## config.mk

```make
export PLATFORM = asap7
export DESIGN_NAME = multicycle_cu_flat
export DESIGN_NICKNAME = d
export VERILOG_FILES = /design/src/rtl/multicycle_cu_pkg.sv /design/src/rtl/multicycle_cu_if.sv /design/src/rtl/multicycle_cu_op_classify.sv /design/src/rtl/multicycle_cu.sv /design/src/flat_wrapper.sv
export SDC_FILE = /design/constraint.sdc
export NUM_CORES = 1
export LEC_CHECK = 0
export ABC_AREA = 1
export BUFFER_PORTS_ARGS = -buffer_cell BUFx4_ASAP7_75t_R
export CORE_ASPECT_RATIO = 1.25
export CORE_MARGIN = 1.5
export CORE_UTILIZATION = 30
export CORNER = TC
export DETAILED_ROUTE_END_ITERATION = 16
export PLACE_DENSITY = 0.48
export SETUP_SLACK_MARGIN = 2.0
export SLEW_MARGIN = 20
export SYNTH_ARGS = -nofsm -noshare
export SYNTH_HDL_FRONTEND = slang
export SYNTH_SLANG_ARGS = --single-unit
```

## constraint.sdc

```tcl
# times in ps, capacitances in fF
create_clock -name clk -period 440 [get_ports clk]
set_input_delay 88 -clock clk [delete_from_list [all_inputs] [get_ports clk]]
set_output_delay 88 -clock clk [all_outputs]
set_load 0.5 [all_outputs]
```

## src/rtl/multicycle_cu_pkg.sv

```systemverilog
// multicycle_cu_pkg: shared definitions for the multi-cycle LEGv8 control unit.
// Holds the FSM state, instruction class and fault encodings, the ALU and SEU
// operation codes, and a helper that maps an instruction class to the ALU-side
// datapath controls (SEU format, ALU B source, ALU op, register-2 source).
package multicycle_cu_pkg;

    typedef enum logic [2:0] {
        ST_FETCH, ST_DECODE, ST_EXEC, ST_MEM, ST_WB, ST_TRAP
    } state_e;

    typedef enum logic [4:0] {
        CLS_NOP, CLS_B, CLS_CBZ, CLS_CBNZ,
        CLS_ADDI, CLS_ANDI, CLS_EORI, CLS_ORRI, CLS_SUBI,
        CLS_ADD, CLS_AND, CLS_EOR, CLS_LSL, CLS_LSR, CLS_ORR, CLS_SUB,
        CLS_LDUR, CLS_STUR
    } class_e;

    typedef enum logic [1:0] {
        FAULT_NONE, FAULT_ILLEGAL, FAULT_IMEM, FAULT_DMEM
    } fault_e;

    localparam logic [2:0] ALU_ADD    = 3'b000;
    localparam logic [2:0] ALU_SUB    = 3'b001;
    localparam logic [2:0] ALU_AND    = 3'b010;
    localparam logic [2:0] ALU_ORR    = 3'b011;
    localparam logic [2:0] ALU_EOR    = 3'b100;
    localparam logic [2:0] ALU_LSL    = 3'b101;
    localparam logic [2:0] ALU_LSR    = 3'b110;
    localparam logic [2:0] ALU_PASS_B = 3'b111;

    localparam logic [1:0] SEU_B  = 2'b00;
    localparam logic [1:0] SEU_CB = 2'b01;
    localparam logic [1:0] SEU_I  = 2'b10;
    localparam logic [1:0] SEU_D  = 2'b11;

    typedef struct packed {
        logic [1:0] seu_op;
        logic       alu_src;
        logic [2:0] alu_op;
        logic       reg_2_loc;
    } alu_ctrl_t;

    // ALU-side controls for a class. B and NOP leave everything at zero.
    // LSL/LSR take the shift amount from shamt, so reg_2_loc/alu_src stay 0.
    function automatic alu_ctrl_t class_ctrl(input class_e cls);
        alu_ctrl_t c;
        c = '0;
        case (cls)
            CLS_CBZ, CLS_CBNZ: begin
                c.seu_op    = SEU_CB;
                c.alu_op    = ALU_PASS_B;
                c.reg_2_loc = 1'b1;
            end
            CLS_ADDI, CLS_SUBI, CLS_ANDI, CLS_ORRI, CLS_EORI: begin
                c.seu_op  = SEU_I;
                c.alu_src = 1'b1;
                case (cls)
                    CLS_SUBI: c.alu_op = ALU_SUB;
                    CLS_ANDI: c.alu_op = ALU_AND;
                    CLS_ORRI: c.alu_op = ALU_ORR;
                    CLS_EORI: c.alu_op = ALU_EOR;
                    default:  c.alu_op = ALU_ADD;
                endcase
            end
            CLS_ADD: c.alu_op = ALU_ADD;
            CLS_SUB: c.alu_op = ALU_SUB;
            CLS_AND: c.alu_op = ALU_AND;
            CLS_ORR: c.alu_op = ALU_ORR;
            CLS_EOR: c.alu_op = ALU_EOR;
            CLS_LSL: c.alu_op = ALU_LSL;
            CLS_LSR: c.alu_op = ALU_LSR;
            CLS_LDUR, CLS_STUR: begin
                c.seu_op    = SEU_D;
                c.alu_src   = 1'b1;
                c.alu_op    = ALU_ADD;
                c.reg_2_loc = (cls == CLS_STUR);
            end
            default: ;
        endcase
        return c;
    endfunction

endpackage

```

## src/rtl/multicycle_cu_if.sv

```systemverilog
// multicycle_cu_if: bundle between the control unit and the datapath/memories.
// master: the control unit (drives strobes, mux selects, fault, retired;
//         receives op_code, zero, imem_ready, dmem_ready).
// slave:  the datapath/memory side, mirror image of master.
interface multicycle_cu_if #(
    parameter int OPCODE_W = 11,
    parameter int ALU_OP_W = 3,
    parameter int CNT_W    = 32
);
    logic [OPCODE_W-1:0] op_code;
    logic                zero;
    logic                imem_req;
    logic                imem_ready;
    logic                dmem_req;
    logic                dmem_ready;
    logic                ir_wr;
    logic                pc_wr;
    logic                pc_src;
    logic                reg_2_loc;
    logic [1:0]          seu_op;
    logic                alu_src;
    logic [ALU_OP_W-1:0] alu_op;
    logic                mem_wr;
    logic                mem_to_reg;
    logic                reg_wr;
    logic [1:0]          fault;
    logic [CNT_W-1:0]    retired;

    modport master (
        input  op_code, zero, imem_ready, dmem_ready,
        output imem_req, dmem_req, ir_wr, pc_wr, pc_src, reg_2_loc, seu_op,
               alu_src, alu_op, mem_wr, mem_to_reg, reg_wr, fault, retired
    );

    modport slave (
        output op_code, zero, imem_ready, dmem_ready,
        input  imem_req, dmem_req, ir_wr, pc_wr, pc_src, reg_2_loc, seu_op,
               alu_src, alu_op, mem_wr, mem_to_reg, reg_wr, fault, retired
    );
endinterface

```

## src/rtl/multicycle_cu_op_classify.sv

```systemverilog
// multicycle_cu_op_classify: combinational LEGv8 opcode decoder.
// Ports: op_code (in)  - IR opcode field instr[31:21]
//        cls     (out) - instruction class (CLS_NOP when illegal)
//        illegal (out) - no supported encoding matched
module multicycle_cu_op_classify
    import multicycle_cu_pkg::*;
#(
    parameter int OPCODE_W = 11
) (
    input  logic [OPCODE_W-1:0] op_code,
    output class_e              cls,
    output logic                illegal
);
    always_comb begin
        cls     = CLS_NOP;
        illegal = 1'b0;
        casez (op_code)
            11'b000101?????: cls = CLS_B;
            11'b10110100???: cls = CLS_CBZ;
            11'b10110101???: cls = CLS_CBNZ;
            11'b1001000100?: cls = CLS_ADDI;
            11'b1001001000?: cls = CLS_ANDI;
            11'b1101001000?: cls = CLS_EORI;
            11'b1011001000?: cls = CLS_ORRI;
            11'b1101000100?: cls = CLS_SUBI;
            11'b10001011000: cls = CLS_ADD;
            11'b10001010000: cls = CLS_AND;
            11'b11001010000: cls = CLS_EOR;
            11'b11010011011: cls = CLS_LSL;
            11'b11010011010: cls = CLS_LSR;
            11'b10101010000: cls = CLS_ORR;
            11'b11001011000: cls = CLS_SUB;
            11'b11111000010: cls = CLS_LDUR;
            11'b11111000000: cls = CLS_STUR;
            default:         illegal = 1'b1;
        endcase
    end
endmodule

```

## src/rtl/multicycle_cu.sv

```systemverilog
// multicycle_cu: multi-cycle LEGv8 control unit.
// Sequences FETCH/DECODE/EXEC/MEM/WB, drives datapath enables and mux selects,
// handshakes with imem/dmem (req/ready with MEM_TIMEOUT wait limit), counts
// retired instructions and traps stickily on illegal opcode or memory timeout.
// Ports: clk, reset (sync, active-high); bus (multicycle_cu_if.master) carrying
// op_code/zero/ready inputs and all control, fault and retired outputs.
module multicycle_cu
    import multicycle_cu_pkg::*;
#(
    parameter int OPCODE_W    = 11,
    parameter int ALU_OP_W    = 3,
    parameter int MEM_TIMEOUT = 16,
    parameter int CNT_W       = 32
) (
    input  logic           clk,
    input  logic           reset,
    multicycle_cu_if.master bus
);
    localparam int WAIT_W = $clog2(MEM_TIMEOUT + 1);
    localparam logic [WAIT_W-1:0] WAIT_LAST = WAIT_W'(MEM_TIMEOUT - 1);

    state_e            state_q, state_d;
    class_e            class_q, class_d;
    fault_e            fault_q, fault_d;
    logic [WAIT_W-1:0] wait_q, wait_d;
    logic [CNT_W-1:0]  retired_q, retired_d;

    class_e    dec_cls;
    logic      dec_illegal;
    alu_ctrl_t ctrl;
    logic      imem_req, dmem_req, ir_wr, pc_wr, pc_src, mem_wr, mem_to_reg, reg_wr;

    multicycle_cu_op_classify #(.OPCODE_W(OPCODE_W)) u_classify (
        .op_code (bus.op_code),
        .cls     (dec_cls),
        .illegal (dec_illegal)
    );

    always_comb begin
        state_d    = state_q;
        class_d    = class_q;
        fault_d    = fault_q;
        wait_d     = wait_q;
        retired_d  = retired_q;
        ctrl       = '0;
        imem_req   = 1'b0;
        dmem_req   = 1'b0;
        ir_wr      = 1'b0;
        pc_wr      = 1'b0;
        pc_src     = 1'b0;
        mem_wr     = 1'b0;
        mem_to_reg = 1'b0;
        reg_wr     = 1'b0;

        case (state_q)
            ST_FETCH: begin
                imem_req = 1'b1;
                if (bus.imem_ready) begin
                    ir_wr   = 1'b1;
                    state_d = ST_DECODE;
                end else if (wait_q == WAIT_LAST) begin
                    state_d = ST_TRAP;
                    fault_d = FAULT_IMEM;
                end else begin
                    wait_d = wait_q + WAIT_W'(1);
                end
            end
            ST_DECODE: begin
                if (dec_illegal) begin
                    state_d = ST_TRAP;
                    fault_d = FAULT_ILLEGAL;
                end else begin
                    class_d = dec_cls;
                    state_d = ST_EXEC;
                end
            end
            ST_EXEC: begin
                ctrl = class_ctrl(class_q);
                case (class_q)
                    CLS_B: begin
                        pc_wr   = 1'b1;
                        pc_src  = 1'b1;
                        state_d = ST_FETCH;
                    end
                    // Branch decision is the only combinational path from zero.
                    CLS_CBZ, CLS_CBNZ: begin
                        pc_wr   = 1'b1;
                        pc_src  = (class_q == CLS_CBZ) ? bus.zero : ~bus.zero;
                        state_d = ST_FETCH;
                    end
                    CLS_LDUR, CLS_STUR: state_d = ST_MEM;
                    default:            state_d = ST_WB;
                endcase
            end
            ST_MEM: begin
                ctrl     = class_ctrl(class_q);
                dmem_req = 1'b1;
                mem_wr   = (class_q == CLS_STUR);
                if (bus.dmem_ready) begin
                    if (class_q == CLS_STUR) begin
                        pc_wr   = 1'b1;
                        state_d = ST_FETCH;
                    end else begin
                        state_d = ST_WB;
                    end
                end else if (wait_q == WAIT_LAST) begin
                    state_d = ST_TRAP;
                    fault_d = FAULT_DMEM;
                end else begin
                    wait_d = wait_q + WAIT_W'(1);
                end
            end
            ST_WB: begin
                // ALU controls stay valid so a combinational ALU result can be written.
                ctrl       = class_ctrl(class_q);
                reg_wr     = 1'b1;
                mem_to_reg = (class_q == CLS_LDUR);
                pc_wr      = 1'b1;
                state_d    = ST_FETCH;
            end
            ST_TRAP: ;
            default: state_d = ST_FETCH;
        endcase

        // Every state change (including the one taken on ready) restarts the wait count.
        if (state_d != state_q) begin
            wait_d = '0;
        end

        // Reset outranks the state decode so an aborted instruction issues nothing.
        if (reset) begin
            ctrl       = '0;
            imem_req   = 1'b0;
            dmem_req   = 1'b0;
            ir_wr      = 1'b0;
            pc_wr      = 1'b0;
            pc_src     = 1'b0;
            mem_wr     = 1'b0;
            mem_to_reg = 1'b0;
            reg_wr     = 1'b0;
        end

        if (pc_wr) begin
            retired_d = retired_q + CNT_W'(1);
        end
    end

    always_ff @(posedge clk) begin
        if (reset) begin
            state_q   <= ST_FETCH;
            class_q   <= CLS_NOP;
            fault_q   <= FAULT_NONE;
            wait_q    <= '0;
            retired_q <= '0;
        end else begin
            state_q   <= state_d;
            class_q   <= class_d;
            fault_q   <= fault_d;
            wait_q    <= wait_d;
            retired_q <= retired_d;
        end
    end

    assign bus.imem_req   = imem_req;
    assign bus.dmem_req   = dmem_req;
    assign bus.ir_wr      = ir_wr;
    assign bus.pc_wr      = pc_wr;
    assign bus.pc_src     = pc_src;
    assign bus.reg_2_loc  = ctrl.reg_2_loc;
    assign bus.seu_op     = ctrl.seu_op;
    assign bus.alu_src    = ctrl.alu_src;
    assign bus.alu_op     = ALU_OP_W'(ctrl.alu_op);
    assign bus.mem_wr     = mem_wr;
    assign bus.mem_to_reg = mem_to_reg;
    assign bus.reg_wr     = reg_wr;
    assign bus.fault      = fault_q;
    assign bus.retired    = retired_q;

endmodule
```

## src/flat_wrapper.sv

```systemverilog
// flat-port wrapper written by rule: the top's interface ports become plain ports
module multicycle_cu_flat import multicycle_cu_pkg::*;
#(
    parameter int OPCODE_W    = 11,
    parameter int ALU_OP_W    = 3,
    parameter int MEM_TIMEOUT = 16,
    parameter int CNT_W       = 32
)
  (clk, reset, bus_op_code, bus_zero, bus_imem_ready, bus_dmem_ready, bus_imem_req, bus_dmem_req, bus_ir_wr, bus_pc_wr, bus_pc_src, bus_reg_2_loc, bus_seu_op, bus_alu_src, bus_alu_op, bus_mem_wr, bus_mem_to_reg, bus_reg_wr, bus_fault, bus_retired);
  multicycle_cu_if #(.OPCODE_W(OPCODE_W), .ALU_OP_W(ALU_OP_W), .CNT_W(CNT_W)) bus_i ();
  input  logic clk;
  input  logic reset;
  input wire logic [$bits(bus_i.op_code)-1:0] bus_op_code;
  input wire logic [$bits(bus_i.zero)-1:0] bus_zero;
  input wire logic [$bits(bus_i.imem_ready)-1:0] bus_imem_ready;
  input wire logic [$bits(bus_i.dmem_ready)-1:0] bus_dmem_ready;
  output wire logic [$bits(bus_i.imem_req)-1:0] bus_imem_req;
  output wire logic [$bits(bus_i.dmem_req)-1:0] bus_dmem_req;
  output wire logic [$bits(bus_i.ir_wr)-1:0] bus_ir_wr;
  output wire logic [$bits(bus_i.pc_wr)-1:0] bus_pc_wr;
  output wire logic [$bits(bus_i.pc_src)-1:0] bus_pc_src;
  output wire logic [$bits(bus_i.reg_2_loc)-1:0] bus_reg_2_loc;
  output wire logic [$bits(bus_i.seu_op)-1:0] bus_seu_op;
  output wire logic [$bits(bus_i.alu_src)-1:0] bus_alu_src;
  output wire logic [$bits(bus_i.alu_op)-1:0] bus_alu_op;
  output wire logic [$bits(bus_i.mem_wr)-1:0] bus_mem_wr;
  output wire logic [$bits(bus_i.mem_to_reg)-1:0] bus_mem_to_reg;
  output wire logic [$bits(bus_i.reg_wr)-1:0] bus_reg_wr;
  output wire logic [$bits(bus_i.fault)-1:0] bus_fault;
  output wire logic [$bits(bus_i.retired)-1:0] bus_retired;
  assign bus_i.op_code = bus_op_code;
  assign bus_i.zero = bus_zero;
  assign bus_i.imem_ready = bus_imem_ready;
  assign bus_i.dmem_ready = bus_dmem_ready;
  assign bus_imem_req = bus_i.imem_req;
  assign bus_dmem_req = bus_i.dmem_req;
  assign bus_ir_wr = bus_i.ir_wr;
  assign bus_pc_wr = bus_i.pc_wr;
  assign bus_pc_src = bus_i.pc_src;
  assign bus_reg_2_loc = bus_i.reg_2_loc;
  assign bus_seu_op = bus_i.seu_op;
  assign bus_alu_src = bus_i.alu_src;
  assign bus_alu_op = bus_i.alu_op;
  assign bus_mem_wr = bus_i.mem_wr;
  assign bus_mem_to_reg = bus_i.mem_to_reg;
  assign bus_reg_wr = bus_i.reg_wr;
  assign bus_fault = bus_i.fault;
  assign bus_retired = bus_i.retired;
  multicycle_cu #(.OPCODE_W(OPCODE_W), .ALU_OP_W(ALU_OP_W), .MEM_TIMEOUT(MEM_TIMEOUT), .CNT_W(CNT_W)) u_core (.clk(clk), .reset(reset), .bus(bus_i));
endmodule
```

# After elaboration in Yosys (flattened, before gate mapping)
# Index checks and enable logic that the tools add are counted.
word_totals:
  output_inout_bits: 49
  romBits: 0
  ff_bits: 47
  n_memories: 0
  latchBits: 0
  mem_bits_rw: 0
  wordCells: 114
op_classes:
  bitwise_logic: 1
  reduce_logical: 14
  shift: 0
  div: 0
  eq_ne: 45
  addsub: 2
  n_lt_le_gt_ge: 0
  mux: 47
  mul: 0
ops:
  columns: ["cell", "n"]
  rows:
  - ["$eq 11x11->1 const B", 9]
  - ["$pmux 5 s17", 1]
  - ["$eq 10x10->1 const B", 5]
  - ["$eq 5x4->1 const B", 8]
  - ["$add 32x1->32 const B", 1]
  - ["$pmux 3 s8", 1]
  - ["$mux 1", 21]
  - ["$eq 5x3->1 const B", 4]
  - ["$reduce_or 17->1", 1]
  - ["$eq 8x8->1 const B", 2]
  - ["$mux 3", 5]
  - ["$mux 5", 3]
  - ["$pmux 3 s5", 1]
  - ["$mux 7", 2]
  - ["$pmux 2 s3", 2]
  - ["$pmux 3 s4", 1]
  - ["$eq 5x2->1 const B", 2]
  - ["$eq 5x5->1 const B", 2]
  - ["$mux 2", 5]
  - ["$pmux 5 s2", 1]
  - ["$reduce_or 7->1", 1]
  - ["$eq 3x2->1 const B", 2]
  - ["$eq 3x3->1 const B", 2]
  - ["$eq 6x3->1 const B", 1]
  - ["19 further kinds", 26]

# Depth between registers and ports, before layout
# Gate-level depths: netlist of run 1.
depth:
  depth_word: 6
  mapped_depth: 13

# By module
# From an unflattened synthesis of run 1, not the netlist that was laid out.
hier_totals:
  cells_unflattened: 518
  area_unflattened_um2: 59.268
modules_own_cells:
  columns: ["module", "n_inst", "area_per_inst_um2", "cells_per_inst"]
  rows:
  - ["multicycle_cu", 1, 49.047, 422]
  - ["multicycle_cu_op_classify", 1, 10.221, 96]

# Worst setup path before layout of run 1
# OpenSTA, ideal clock, no wires.
synth_timing:
  path_type: "input -> register"
  from: "input port bus_op_code[8]"
  to: "register u_core.wait_q[0]"
  path_buffers: 2
  setup_ps: 21.3
  stages: 12
  setup_slack_ps: 98.2
  t_arrival_ps: 320.6
  cell_sequence: "BUFx3 > AND2x2 > NAND2x1 > INVx1 > OAI21x1 > INVx1 > NOR2x1 > NAND2x1 > NOR3x1 > OA21x2 > BUFx3 > NOR3x1"
synth_between:
  elab_chain_cells: 6
synth_rtl:
  columns: ["item", "line", "source"]
  rows:
  - ["start, declared", "flat_wrapper.sv:13", "input wire logic [$bits(bus_i.op_code)-1:0] bus_op_code;"]
  - ["$eq 11x11->1, or another cell as far along", "multicycle_cu_op_classify.sv:17", "casez (op_code)"]
  - ["$reduce_or 17->1 (no line) *", null, null]
  - ["$mux 3 *", "multicycle_cu.sv:69", "if (dec_illegal) begin"]
  - ["$pmux 3 s5 *", "multicycle_cu.sv:55", "case (state_q)"]
  - ["$ne 3x3->1 *", "multicycle_cu.sv:126", "if (state_d != state_q) begin"]
  - ["$reduce_or 2->1 (no line) *", null, null]
  - ["end signal, assigned", "multicycle_cu.sv:159", "wait_q <= wait_d;"]
  - ["end, declared", "multicycle_cu.sv:25", "logic [WAIT_W-1:0] wait_q, wait_d;"]
# Mark *: on every way between the ends. The rest lies on a longest branch, timed or not.
# A chain may end at the register's enable or synchronous reset.

# Worst setup path after layout of run 1
layout_timing:
  from: "register u_core.class_q[0]"
  to: "output port bus_pc_src"
layout_between:
  elab_chain_cells: 5
layout_rtl:
  columns: ["item", "line", "source"]
  rows:
  - ["start, declared", "multicycle_cu.sv:23", "class_e class_q, class_d;"]
  - ["start signal, assigned", "multicycle_cu.sv:157", "class_q <= class_d;"]
  - ["$eq 5x2->1 (on tied branches)", "multicycle_cu.sv:79, multicycle_cu.sv:88", null]
  - ["$mux 1 or $reduce_or 2->1 (tied branches)", "multicycle_cu.sv:88, multicycle_cu.sv:79", null]
  - ["$pmux 1 s2 *", "multicycle_cu.sv:79", "case (class_q)"]
  - ["$mux 1 *", "multicycle_cu.sv:55", null]
  - ["$mux 1 *", "multicycle_cu.sv:131", "if (reset) begin"]
  - ["end, declared", "flat_wrapper.sv:21", "output wire logic [$bits(bus_i.pc_src)-1:0] bus_pc_src;"]
# Marked as above.

==> reports/qor.log, run 1 <==
INFO  die            die_width=15.0microns
INFO  clock_network  insertion_delay=59ps
INFO  pwr            clock_share_of_power=0.269
INFO  timing         worst_slew_pin_slew=95.0ps
INFO  logic_synthesis ys.warnings.count=1
INFO  setup_path     crit_path_max_fanout=8
INFO  run_status     status=finished clean
INFO  route          wire_per_inst=1.74microns
INFO  pwr            power.density_cell_area=5500nW/um^2
INFO  logic_synthesis yosys.area_share.xor_xnor=0.0296
INFO  timing         setup_total_negative_slack=0ps
INFO  global_route   grt-ovfl-total=0
INFO  placement      place.gp.congestion=0.534
INFO  clock_network  cts_resized=0
INFO  pwr            report.power.total=0.353mW
INFO  logic_synthesis post_synth_inst_count=489
INFO  pwr            cellLeakagePower=61.5nW
INFO  clock_network  clock_tree.root_cell=BUFx4
INFO  route          dr.pass1.iters=4
INFO  timing         setup_repair_after_global_routing_missed_its_margin=false
INFO  global_route   vias_in_the_first_global_route=3,800
INFO  die            chipHeight=18.0microns
INFO  worst_hold_path hold_path.class=register to register
INFO  pwr            share_comb_of_total_power=0.325
INFO  global_route   grt_max_degree=23
INFO  timing         post-route-period-util=0.936
INFO  global_route   grt_busiest_layer=M3
INFO  timing         clock_skew=4.10ps
INFO  route          vias_per_cell=5.95
INFO  route          m3_wire_length=623microns
INFO  logic_synthesis yosysTopAreaCell=DFFHQNx1
INFO  timing         achievable-frequency=2430MHz
INFO  die            floorplan.rows=55
INFO  pwr            power_report.internal_total=0.231mW
INFO  job            max_cap_violations=0
INFO  logic_synthesis seq_area_frac_synth=0.253
INFO  clock_network  holdBufCountCts=0
INFO  setup_path     critPathArrivalTime=324ps
INFO  timing         post_route_hold_slack=53.6ps
INFO  route          post-route-drc-count=0
INFO  route          totalWireLength=1150microns
INFO  timing         finalMaxSlewViolations=0
INFO  pwr            vdd.ir_drop.worst=0.00137V
INFO  layout         final_cell_count_no_fill=659
INFO  clock_network  cts_inserted_buffers=5
INFO  timing         setup_viol_count_final=0
INFO  die            core_area=178squm
INFO  layout         post_route_cells_drive_above_1_share=0.281
INFO  die            floorplan.initialDensity=0.305
INFO  global_route   groute.layer.m4.usage=0.0126
INFO  setup_path     timing.critical_path.to_type=output pin
INFO  clock_network  max-clock-path-buffers=2
INFO  pwr            power_frac_seq=0.406
INFO  setup_path     worstPathCellList=NAND2x1 > NOR2x1 > INVx1 > AO32x1 > AO21x1 > AND4x1 > BUFx4
INFO  layout         area_delta_synth_final=18.1%
INFO  route          dr_wl_m4=53microns
INFO  route          routed-via-count=3,922
INFO  global_route   grtUsagem3=0.120
INFO  logic_synthesis synth_area=54.2squm
INFO  timing         maxSlewHeadroom=0.703
INFO  route          antenna_left=0
INFO  placement      place_area=62.9squm
INFO  placement      numPlacedInstances=651
INFO  layout         post-route-cell-area=64.1squm
INFO  logic_synthesis mappedNetlistNets=505
INFO  setup_path     cp.required=352ps
INFO  global_route   overall_track_demand_over_capacity_in_global_routing=0.0516
INFO  layout         finalNetCount=564
INFO  timing         period_needed=412ps
INFO  setup_path     critical-path-max-stage-delay=86ps
INFO  placement      io_buffers=64
INFO  logic_synthesis synth.area.top_cells=DFFHQNx1 25%, NOR2x1 11%, NAND2x1 8.9%
INFO  clock_network  cts.clk_slew.worst_paths=27ps
INFO  clock_network  setup_buffers_after_cts=0
INFO  layout         postLayoutCoreUtil=0.360
INFO  logic_synthesis synth.distinct_cells=32
INFO  clock_network  cts.sink_count=47
INFO  die            fp.dieArea=271squm
INFO  setup_path     critical_path.slowest_cell=DFFHQNx1
INFO  pwr            power.switching=0.121mW
INFO  logic_synthesis fraction_of_post_synthesis_cell_area_in_the_top_cell_type_by_area=0.253
INFO  timing         worst_slack=28.0ps
INFO  pwr            switching_share=0.344
INFO  layout         n_antenna_cell=0
INFO  logic_synthesis synthSimpleGateAreaFrac=0.442
INFO  clock_network  h-tree-depth=2
INFO  placement      post-dp-hpwl=968microns
INFO  setup_path     timing.critical_path.from_type=register
INFO  logic_synthesis largest_family_of_logic_cells_by_synthesized_area=simple AND/OR/NAND/NOR gates
INFO  route          first_iter_violations=53
INFO  global_route   grt_pass1_wl=1840microns
INFO  die            pin_count=65
INFO  logic_synthesis syn-mean-instance-area=0.111squm
INFO  placement      place_worst_setup_slack=45.9ps
INFO  logic_synthesis synth_fa_ha_area_frac=0
INFO  logic_synthesis synth_compound_gate_area_share=0.175
INFO  logic_synthesis synth.ff_latch_count=47
INFO  clock_network  tritoncts=built
INFO  timing         timing.final.hold_violations=0
INFO  route          m2Wirelength=437microns
INFO  global_route   grt.m2_usage=0.100
INFO  setup_path     critical_setup_path_kind=register to output pin
layout make-up:
cell class	count	area (sq um)
clock buffers	8	1.18
well taps	110	3.21
fillers	906	114
inverters	89	4.11
multi-input cells	338	35.1
repair buffers	67	6.79
flip-flops and latches	47	13.7
power by group through the flow:
stage / clock network [mW] / logic, mW / registers, mW
global placement: 0 / 0.116 / 0.149
global route: 0.101 / 0.121 / 0.144
CTS: 0.0975 / 0.116 / 0.143
detailed placement: 0 / 0.116 / 0.149
finish: 0.0947 / 0.115 / 0.143
floorplan: 0 / 0.100 / 0.146
logic make-up after synthesis:
logic type | Yosys count
flip-flops | 47
XOR/XNOR | 10
AO/OA/AOI/OAI | 85
buffers and inverters | 104
AND/OR/NAND/NOR | 243
placed cells by master, fill, tap and decap left out, types with 16 or more instances in the layout:
master	synthesis	final
INVx1	77	77
BUFx4	0	69
NOR2x1	68	68
NAND2x1	55	55
DFFHQNx1	47	47
AND3x1	30	30
AND2x2	28	28
AO21x1	24	24
AOI21x1	16	16
critical path: cells and delay by family (launching register included):
kind                   cells  cell delay, ps
and+or+nand+nor            3              85
DFF                        1              86
buffers and inverters      2              46
AOI/OAI and AO/OA          2              46
cells in the mapped netlist:
library cell,number
OR3x1,13
OR5x1,1
OA211x2,5
NAND2x1,55
OA21x2,15
NOR3x2,1
NAND3x1,13
NOR2x2,5
XOR2x2,9
BUFx2,8
AND2x2,28
AOI221x1,2
BUFx4f,1
AO32x1,2
NOR3x1,12
BUFx3,4
NAND2x2,3
INVx1,77
INVx2,9
AND3x1,30
AOI21x1,16
AOI211x1,5
AO21x1,24
INVx3,3
OAI21x1,15
AND4x1,8
XNOR2x2,1
NOR2x1,68
AOI22x1,1
OR4x1,6
BUFx6f,2
DFFHQNx1,47
metal layers:
| layer | up-vias | share of wire |
|---|---|---|
| M7 | - | 0 |
| M6 | 0 | 0 |
| M5 | 0 | 0.030 |
| M4 | 38 | 0.046 |
| M3 | 128 | 0.54 |
| M2 | 2073 | 0.38 |
| M1 | 1683 | - |
final timing paths:
path / start / endpoint / slack (ps) / cells after the start
worst max-delay path: u_core.class_q[0] / bus_pc_src / 28 / 7
worst min-delay path: u_core.bus.retired[13] / u_core.bus.retired[13] / 54 / 1
worst max register to register: u_core.class_q[1] / u_core.bus.retired[25] / 73 / 11
worst min register to register: u_core.bus.retired[13] / u_core.bus.retired[13] / 54 / 1
state kept, by name (all words and copies together), names as in the netlist:
signal              cells
u_core.state_q          3
u_core.bus.fault        2
u_core.bus.retired     32
u_core.class_q          5
u_core.wait_q           5
Power figures use the tool's default switching activity.
==> run 2: changes to the inputs <==
--- a/config.mk
+++ b/config.mk
@@ -12,8 +12,9 @@
 export CORE_UTILIZATION = 30
 export CORNER = TC
 export DETAILED_ROUTE_END_ITERATION = 16
-export PLACE_DENSITY = 0.48
+export PLACE_DENSITY = 0.5
 export SETUP_SLACK_MARGIN = 2.0
+export SKIP_CTS_REPAIR_TIMING = 1
 export SLEW_MARGIN = 20
 export SYNTH_ARGS = -nofsm -noshare
 export SYNTH_HDL_FRONTEND = slang
==> constraint.sdc (replaced) <==
# times in ps, capacitances in fF
create_clock -name clk -period 360 [get_ports clk]
set_input_delay 72 -clock clk [delete_from_list [all_inputs] [get_ports clk]]
set_output_delay 72 -clock clk [all_outputs]
set_load 0.5 [all_outputs]
==> run 2 against run 1 <==
Against the previous run: the flow now finishes with violations (negative setup slack); setup slack worse by 39 ps; routed wire length grew 1.4%; die area unchanged; core utilization is 1.8 points higher; worst hold slack worse by 13 ps; via count rose by 4.0%; critical path type unchanged; largest cell class unchanged.
==> reports/qor.log, run 2 (synthesized netlist as in run 1, its figures left out) <==
INFO  run_status     status=finished, violations left
INFO  run_status     failed_checks=negative setup slack
INFO  timing         period_needed=371ps
INFO  placement      place.gp.congestion=0.523 [-2.1%]
INFO  job            max_cap_violations=0 [unchanged]
INFO  route          first_iter_violations=82 [+55%]
INFO  placement      io_buffers=64 [unchanged]
INFO  layout         layout_common_cells=73 x INVx1, 67 x NOR2x1, 63 x BUFx4, 54 x NAND2x1, 46 x DFFHQNx1
INFO  layout         post-route-cell-area=67.3squm [+5.0%]
INFO  setup_path     rr_worst_depth=10 [-1]
INFO  setup_path     cp.required=288ps [-64 ps]
INFO  setup_path     worst_r2r_startpoint=u_core.bus.retired[1]
INFO  timing         setup_viol_count_final=5 [+5]
INFO  die            pin_count=65 [unchanged]
INFO  route          post-route-drc-count=0 [unchanged]
INFO  clock_network  cts_inserted_buffers=5 [unchanged]
INFO  clock_network  cts.sink_count=47 [unchanged]
INFO  setup_path     critical_path.startpoint=u_core.class_q[0]
INFO  route          vias_per_cell=5.93 [-0.43%]
INFO  die            floorplan.initialDensity=0.305 [unchanged]
INFO  setup_path     timing.critical_path.to_type=output pin
INFO  clock_network  tritoncts=built
INFO  timing         setup_repair_after_global_routing_missed_its_margin=true
INFO  worst_hold_path hold_path.class=input pin to register
INFO  global_route   grt_pass1_wl=1880microns [+2.5%]
INFO  layout         finalNetCount=593 [+5.1%]
INFO  pwr            vdd.ir_drop.worst=0.00162V [+18%]
INFO  global_route   vias_in_the_first_global_route=3,966 [+4.4%]
INFO  placement      post-dp-hpwl=985microns [+1.8%]
INFO  route          totalWireLength=1160microns [+1.4%]
INFO  setup_path     endpoint=bus_pc_src
INFO  clock_network  insertion_delay=60ps [about the same]
INFO  timing         worst_slew_pin_slew=70.6ps [-24.4 ps]
INFO  layout         postLayoutCoreUtil=0.378 [+0.0181]
INFO  die            fp.dieArea=271squm [unchanged]
INFO  timing         post-route-period-util=1.03
INFO  pwr            cellLeakagePower=68.5nW [+11%]
INFO  die            die_width=15.0microns [unchanged]
INFO  layout         layout.cells.most_common=INVx1
INFO  clock_network  h-tree-depth=2 [unchanged]
INFO  layout         area_delta_synth_final=24.1%
INFO  global_route   grt_max_degree=24 [+4.3%]
INFO  placement      place_worst_setup_slack=6.75ps [-39.2 ps]
INFO  route          routed-via-count=4,077 [+4.0%]
INFO  global_route   grt-ovfl-total=0 [unchanged]
INFO  worst_hold_path worstHoldStart=reset
INFO  timing         worst_slack=-11.2ps [-39.2 ps]
INFO  layout         final_cell_count_no_fill=688 [+4.4%]
INFO  global_route   overall_track_demand_over_capacity_in_global_routing=0.0524 [+0.000743]
INFO  route          antenna_left=0 [unchanged]
INFO  timing         maxSlewHeadroom=0.780 [+0.0762]
INFO  layout         n_antenna_cell=0 [unchanged]
INFO  layout         max_reg_flops=32 [unchanged]
INFO  timing         clock_skew=4.49ps [+0.386 ps]
INFO  route          wire_per_inst=1.69microns [-2.9%]
INFO  setup_path     crit_path_max_fanout=5 [-3]
INFO  setup_path     critPathArrivalTime=299ps [-25 ps]
INFO  timing         timing.final.hold_violations=0 [unchanged]
INFO  setup_path     timing.reg2reg.setup_slack=21ps [-52 ps]
INFO  clock_network  max-clock-path-buffers=2 [unchanged]
INFO  setup_path     timing.critical_path.from_type=register
INFO  setup_path     critical_setup_path_kind=register to output pin
INFO  clock_network  cts.clk_slew.worst_paths=27ps [about the same]
INFO  placement      place_area=64.4squm [+2.4%]
INFO  timing         finalMaxSlewViolations=0 [unchanged]
INFO  pwr            power.density_cell_area=6710nW/um^2 [+22%]
INFO  die            core_area=178squm [unchanged]
INFO  setup_path     worstReg2RegEnd=u_core.bus.retired[25]
INFO  layout         post_route_cells_drive_above_1_share=0.332 [+0.0517]
INFO  timing         post_route_hold_slack=40.7ps [-12.9 ps]
INFO  die            chipHeight=18.0microns [unchanged]
INFO  route          dr.pass1.iters=4 [unchanged]
INFO  clock_network  clock_tree.root_cell=BUFx4
INFO  placement      numPlacedInstances=667 [+2.5%]
INFO  timing         achievable-frequency=2690MHz
INFO  die            floorplan.rows=55 [unchanged]
## run 2: cell count changes in the layout (fill, tap and decap cells not counted), moves of 4 or more
cell / before / now
BUFx4: 69 / 63
BUFx6f: 0 / 4
INVx1: 77 / 73
BUFx4f: 2 / 6
INVx2: 9 / 13
BUFx3: 3 / 28
## run 2: routing by layer
| metal | GRT usage | vias to the layer above | routed length [microns] |
|---|---|---|---|
| M1 | - | 1741 | - |
| M2 | 0.105 | 2142 | 440 |
| M3 | 0.118 | 154 | 617 |
| M4 | 0.0116 | 40 | 58 |
| M5 | 0.0183 | 0 | 47 |
| M6 | 0 | 0 | 0 |
| M7 | 0 | - | 0 |
## run 2: how the worst min path moves through the flow
stage	end	cells after the start	slack, ps
6_report	u_core.bus.fault[0]	2	41
5_1_grt	u_core.bus.fault[0]	2	38
4_1_cts	u_core.bus.fault[0]	2	38
3_5_place_dp	u_core.bus.retired[19]	1	53
3_3_place_gp	u_core.bus.retired[19]	1	53
2_1_floorplan	u_core.bus.retired[13]	1	51
## run 2: stage by stage
stage,power [mW],TNS (ps)
3_3_place_gp,0.332,0
4_1_cts,0.449,-163
5_1_grt,0.468,-105
3_5_place_dp,0.332,0
2_1_floorplan,0.301,0
6_report,0.452,-37.8
## run 2: power by group
part | total, mW | switching [mW] | internal (mW) | leakage (nW)
clock | 0.120 | 0.0530 | 0.0671 | 1.69
sequential | 0.171 | 0.00539 | 0.166 | 10.4
combinational | 0.160 | 0.0932 | 0.0669 | 56.5
## run 2: layout make-up
cell class              instances  area [sq um]
flip-flops and latches         47          13.7
fillers                       947           111
clock buffers                   8          1.22
inverters                      89          4.17
multi-input cells             338          35.3
well taps                     110          3.21
repair buffers                 96          9.65
## run 2: critical path: stages, from the launching register on
cell	delay (ps)
DFFHQNx2	75
BUFx6f	28
NAND2x2	11
NOR2x1	15
INVx1	12
AO32x1	25
AO21x1	19
AND4x1	35
BUFx4f	21
==> run 3: changes to the inputs <==
--- a/config.mk
+++ b/config.mk
@@ -7,12 +7,14 @@
 export LEC_CHECK = 0
 export ABC_AREA = 1
 export BUFFER_PORTS_ARGS = -buffer_cell BUFx4_ASAP7_75t_R
+export CELL_PAD_IN_SITES_DETAIL_PLACEMENT = 1
+export CELL_PAD_IN_SITES_GLOBAL_PLACEMENT = 2
 export CORE_ASPECT_RATIO = 1.25
 export CORE_MARGIN = 1.5
 export CORE_UTILIZATION = 30
 export CORNER = TC
 export DETAILED_ROUTE_END_ITERATION = 16
-export PLACE_DENSITY = 0.5
+export PLACE_DENSITY = 0.73
 export SETUP_SLACK_MARGIN = 2.0
 export SKIP_CTS_REPAIR_TIMING = 1
 export SLEW_MARGIN = 20
==> run 3 against run 2 <==
Against the previous run: the flow still finishes with violations (negative setup slack); register-to-register slack worse by 9 ps; die area stayed put; routed wire length is 4.6% higher; maximum frequency is 1.4% lower; clock power is 20% lower; sequential power hardly changed; total power is 3.9% lower; non-clock buffer count is 10 higher; critical path depth stayed put; combinational power is 4% higher; largest cell class unchanged.
==> reports/qor.log, run 3 (synthesized netlist as in run 1, its figures left out) <==
INFO  run_status     status=finished, violations left
INFO  run_status     failed_checks=negative setup slack
INFO  clock_network  max-clock-path-buffers=2 [unchanged]
INFO  setup_path     cp.required=288ps [about the same]
INFO  setup_path     rr_worst_depth=12 [+2]
INFO  clock_network  insertion_delay=59ps [about the same]
INFO  route          first_iter_violations=70 [-15%]
INFO  pwr            cellLeakagePower=70.8nW [+3.3%]
INFO  global_route   vias_in_the_first_global_route=4,101 [+3.4%]
INFO  die            core_area=178squm [unchanged]
INFO  layout         area_delta_synth_final=25.6%
INFO  timing         setup_viol_count_final=6 [+1]
INFO  clock_network  cts.sink_count=47 [unchanged]
INFO  placement      io_buffers=64 [unchanged]
INFO  route          m2Wirelength=489microns [+11%]
INFO  timing         period_needed=377ps [+5.41 ps]
INFO  die            die_width=15.0microns [unchanged]
INFO  route          dr_wl_m4=61microns [+5.2%]
INFO  setup_path     critical_path.startpoint=u_core.class_q[0]
INFO  die            pin_count=65 [unchanged]
INFO  setup_path     timing.critical_path.to_type=output pin
INFO  worst_hold_path worstHoldPathCells=2 [unchanged]
INFO  setup_path     timing.reg2reg.setup_slack=12ps [-9 ps]
INFO  timing         setup_total_negative_slack=-57.3ps [-19.5 ps]
INFO  layout         post-route-cell-area=68.1squm [+1.2%]
INFO  route          m3_wire_length=631microns [+2.3%]
INFO  setup_path     critical_setup_path_kind=register to output pin
INFO  pwr            power.density_cell_area=6370nW/um^2 [-5.1%]
INFO  route          post-route-drc-count=0 [unchanged]
INFO  timing         worst_slew_pin_slew=59.8ps [-10.7 ps]
INFO  clock_network  h-tree-depth=2 [unchanged]
INFO  setup_path     worstReg2RegEnd=u_core.bus.retired[2]
INFO  layout         n_fill_cell=1,201 [+27%]
INFO  layout         post_route_cells_drive_above_1_share=0.350 [+0.0182]
INFO  setup_path     timing.critical_path.from_type=register
INFO  route          vias_per_cell=5.92 [-0.15%]
INFO  timing         achievable-frequency=2660MHz [-1.4%]
INFO  timing         maxSlewHeadroom=0.813 [+0.0336]
INFO  layout         n_antenna_cell=0 [unchanged]
INFO  clock_network  cts.clk_slew.worst_paths=29ps [+2 ps]
INFO  route          wire_per_inst=1.74microns [+3.1%]
INFO  clock_network  cts_inserted_buffers=5 [unchanged]
INFO  die            floorplan.initialDensity=0.305 [unchanged]
INFO  setup_path     worst_r2r_startpoint=u_core.class_q[1]
INFO  layout         finalNetCount=603 [+1.7%]
INFO  worst_hold_path worstHoldStart=reset
INFO  layout         ff_latch_area=13.8squm [+0.32%]
INFO  global_route   grt-ovfl-total=0 [unchanged]
INFO  clock_network  clock_tree.root_cell=BUFx4
INFO  global_route   grt_pass1_wl=1940microns [+3.3%]
INFO  route          dr.pass1.iters=2 [-2]
INFO  timing         timing.final.hold_violations=0 [unchanged]
INFO  route          routed-via-count=4,130 [+1.3%]
INFO  layout         layout.cells.most_common=INVx1
INFO  pwr            vdd.ir_drop.worst=0.00172V [+6.0%]
INFO  layout         multi_input_gate_area_in_the_final_layout=35.4squm [+0.17%]
INFO  placement      place_area=64.1squm [-0.50%]
INFO  global_route   overall_track_demand_over_capacity_in_global_routing=0.0539 [+0.00155]
INFO  setup_path     endpoint=bus_pc_src
INFO  job            max_cap_violations=0 [unchanged]
INFO  layout         postLayoutCoreUtil=0.383 [+0.00467]
INFO  timing         post-route-period-util=1.05 [+0.0150]
INFO  setup_path     critPathArrivalTime=305ps [+5 ps]
INFO  timing         worst_slack=-16.6ps [-5.41 ps]
INFO  placement      place.gp.congestion=0.508 [-2.8%]
INFO  layout         layout_common_cells=73 x INVx1, 68 x NOR2x1, 65 x BUFx4, 52 x NAND2x1, 43 x DFFHQNx1
INFO  timing         clock_skew=3.90ps [-0.593 ps]
INFO  timing         setup_repair_after_global_routing_missed_its_margin=true
INFO  die            chipHeight=18.0microns [unchanged]
INFO  clock_network  tritoncts=built
INFO  route          totalWireLength=1220microns [+4.6%]
INFO  timing         finalMaxSlewViolations=0 [unchanged]
INFO  layout         max_reg_flops=32 [unchanged]
INFO  placement      post-dp-hpwl=1020microns [+3.1%]
INFO  die            floorplan.rows=55 [unchanged]
INFO  global_route   grt_max_degree=17 [-29%]
INFO  setup_path     crit_path_max_fanout=5 [unchanged]
INFO  worst_hold_path hold_path.class=input pin to register
INFO  route          antenna_left=0 [unchanged]
INFO  die            fp.dieArea=271squm [unchanged]
## run 3: cell types whose count changed in the layout (fill, tap and decap cells not counted), moves of 2 or more
cell / delta
NAND2x1: -2
BUFx3: +7
DFFHQNx1: -3
BUFx6f: +3
NAND2x2: +2
BUFx4: +2
DFFHQNx2: +3
## run 3: power by group
group | internal [mW] | switching, mW | total (mW)
clock | 0.0431 | 0.0526 | 0.0957
combinational | 0.0712 | 0.0952 | 0.167
sequential | 0.166 | 0.00567 | 0.172
## run 3: per-stage QoR
step           power, mW  setup WS, ps  hold WS (ps)  std cells
2_1_floorplan      0.301          26.5          51.4        489
3_3_place_gp       0.331          11.2          52.9        664
3_5_place_dp       0.332          7.53          53.5        664
4_1_cts            0.424         -40.3          37.9        672
5_1_grt            0.451         -27.2          37.7        698
6_report           0.434         -16.6          38.5        698
## run 3: cell type report
class	instances	share of cell area
Clock inverter	1	0.00107
Timing Repair Buffer	106	0.157
Inverter	89	0.0616
Clock buffer	7	0.0122
Tap cell	110	0.0471
Sequential cell	47	0.202
Multi-Input combinational cell	338	0.519
## run 3: worst max-delay path, stage by stage (launching register included)
cell	delay [ps]
DFFHQNx2	75
BUFx6f	27
NAND2x2	11
NOR2x1	16
INVx1	13
AO32x1	25
AO21x1	19
AND4x1	36
BUFx4f	21
## run 3: worst min path at each step
stage,endpoint,slack [ps]
after floorplan,u_core.bus.retired[13],51
after global placement,u_core.bus.retired[19],53
after detailed placement,u_core.bus.retired[13],54
after CTS,u_core.bus.retired[18],38
after global routing,u_core.bus.retired[18],38
final,u_core.bus.retired[18],39
## run 3: per-layer routing
layer	GRT usage	share of wire	up-vias
M1	-	-	1761
M2	0.115	0.40	2197
M3	0.118	0.52	138
M4	0.0124	0.050	34
M5	0.0144	0.029	0
M6	0	0	0
M7	0	0	-
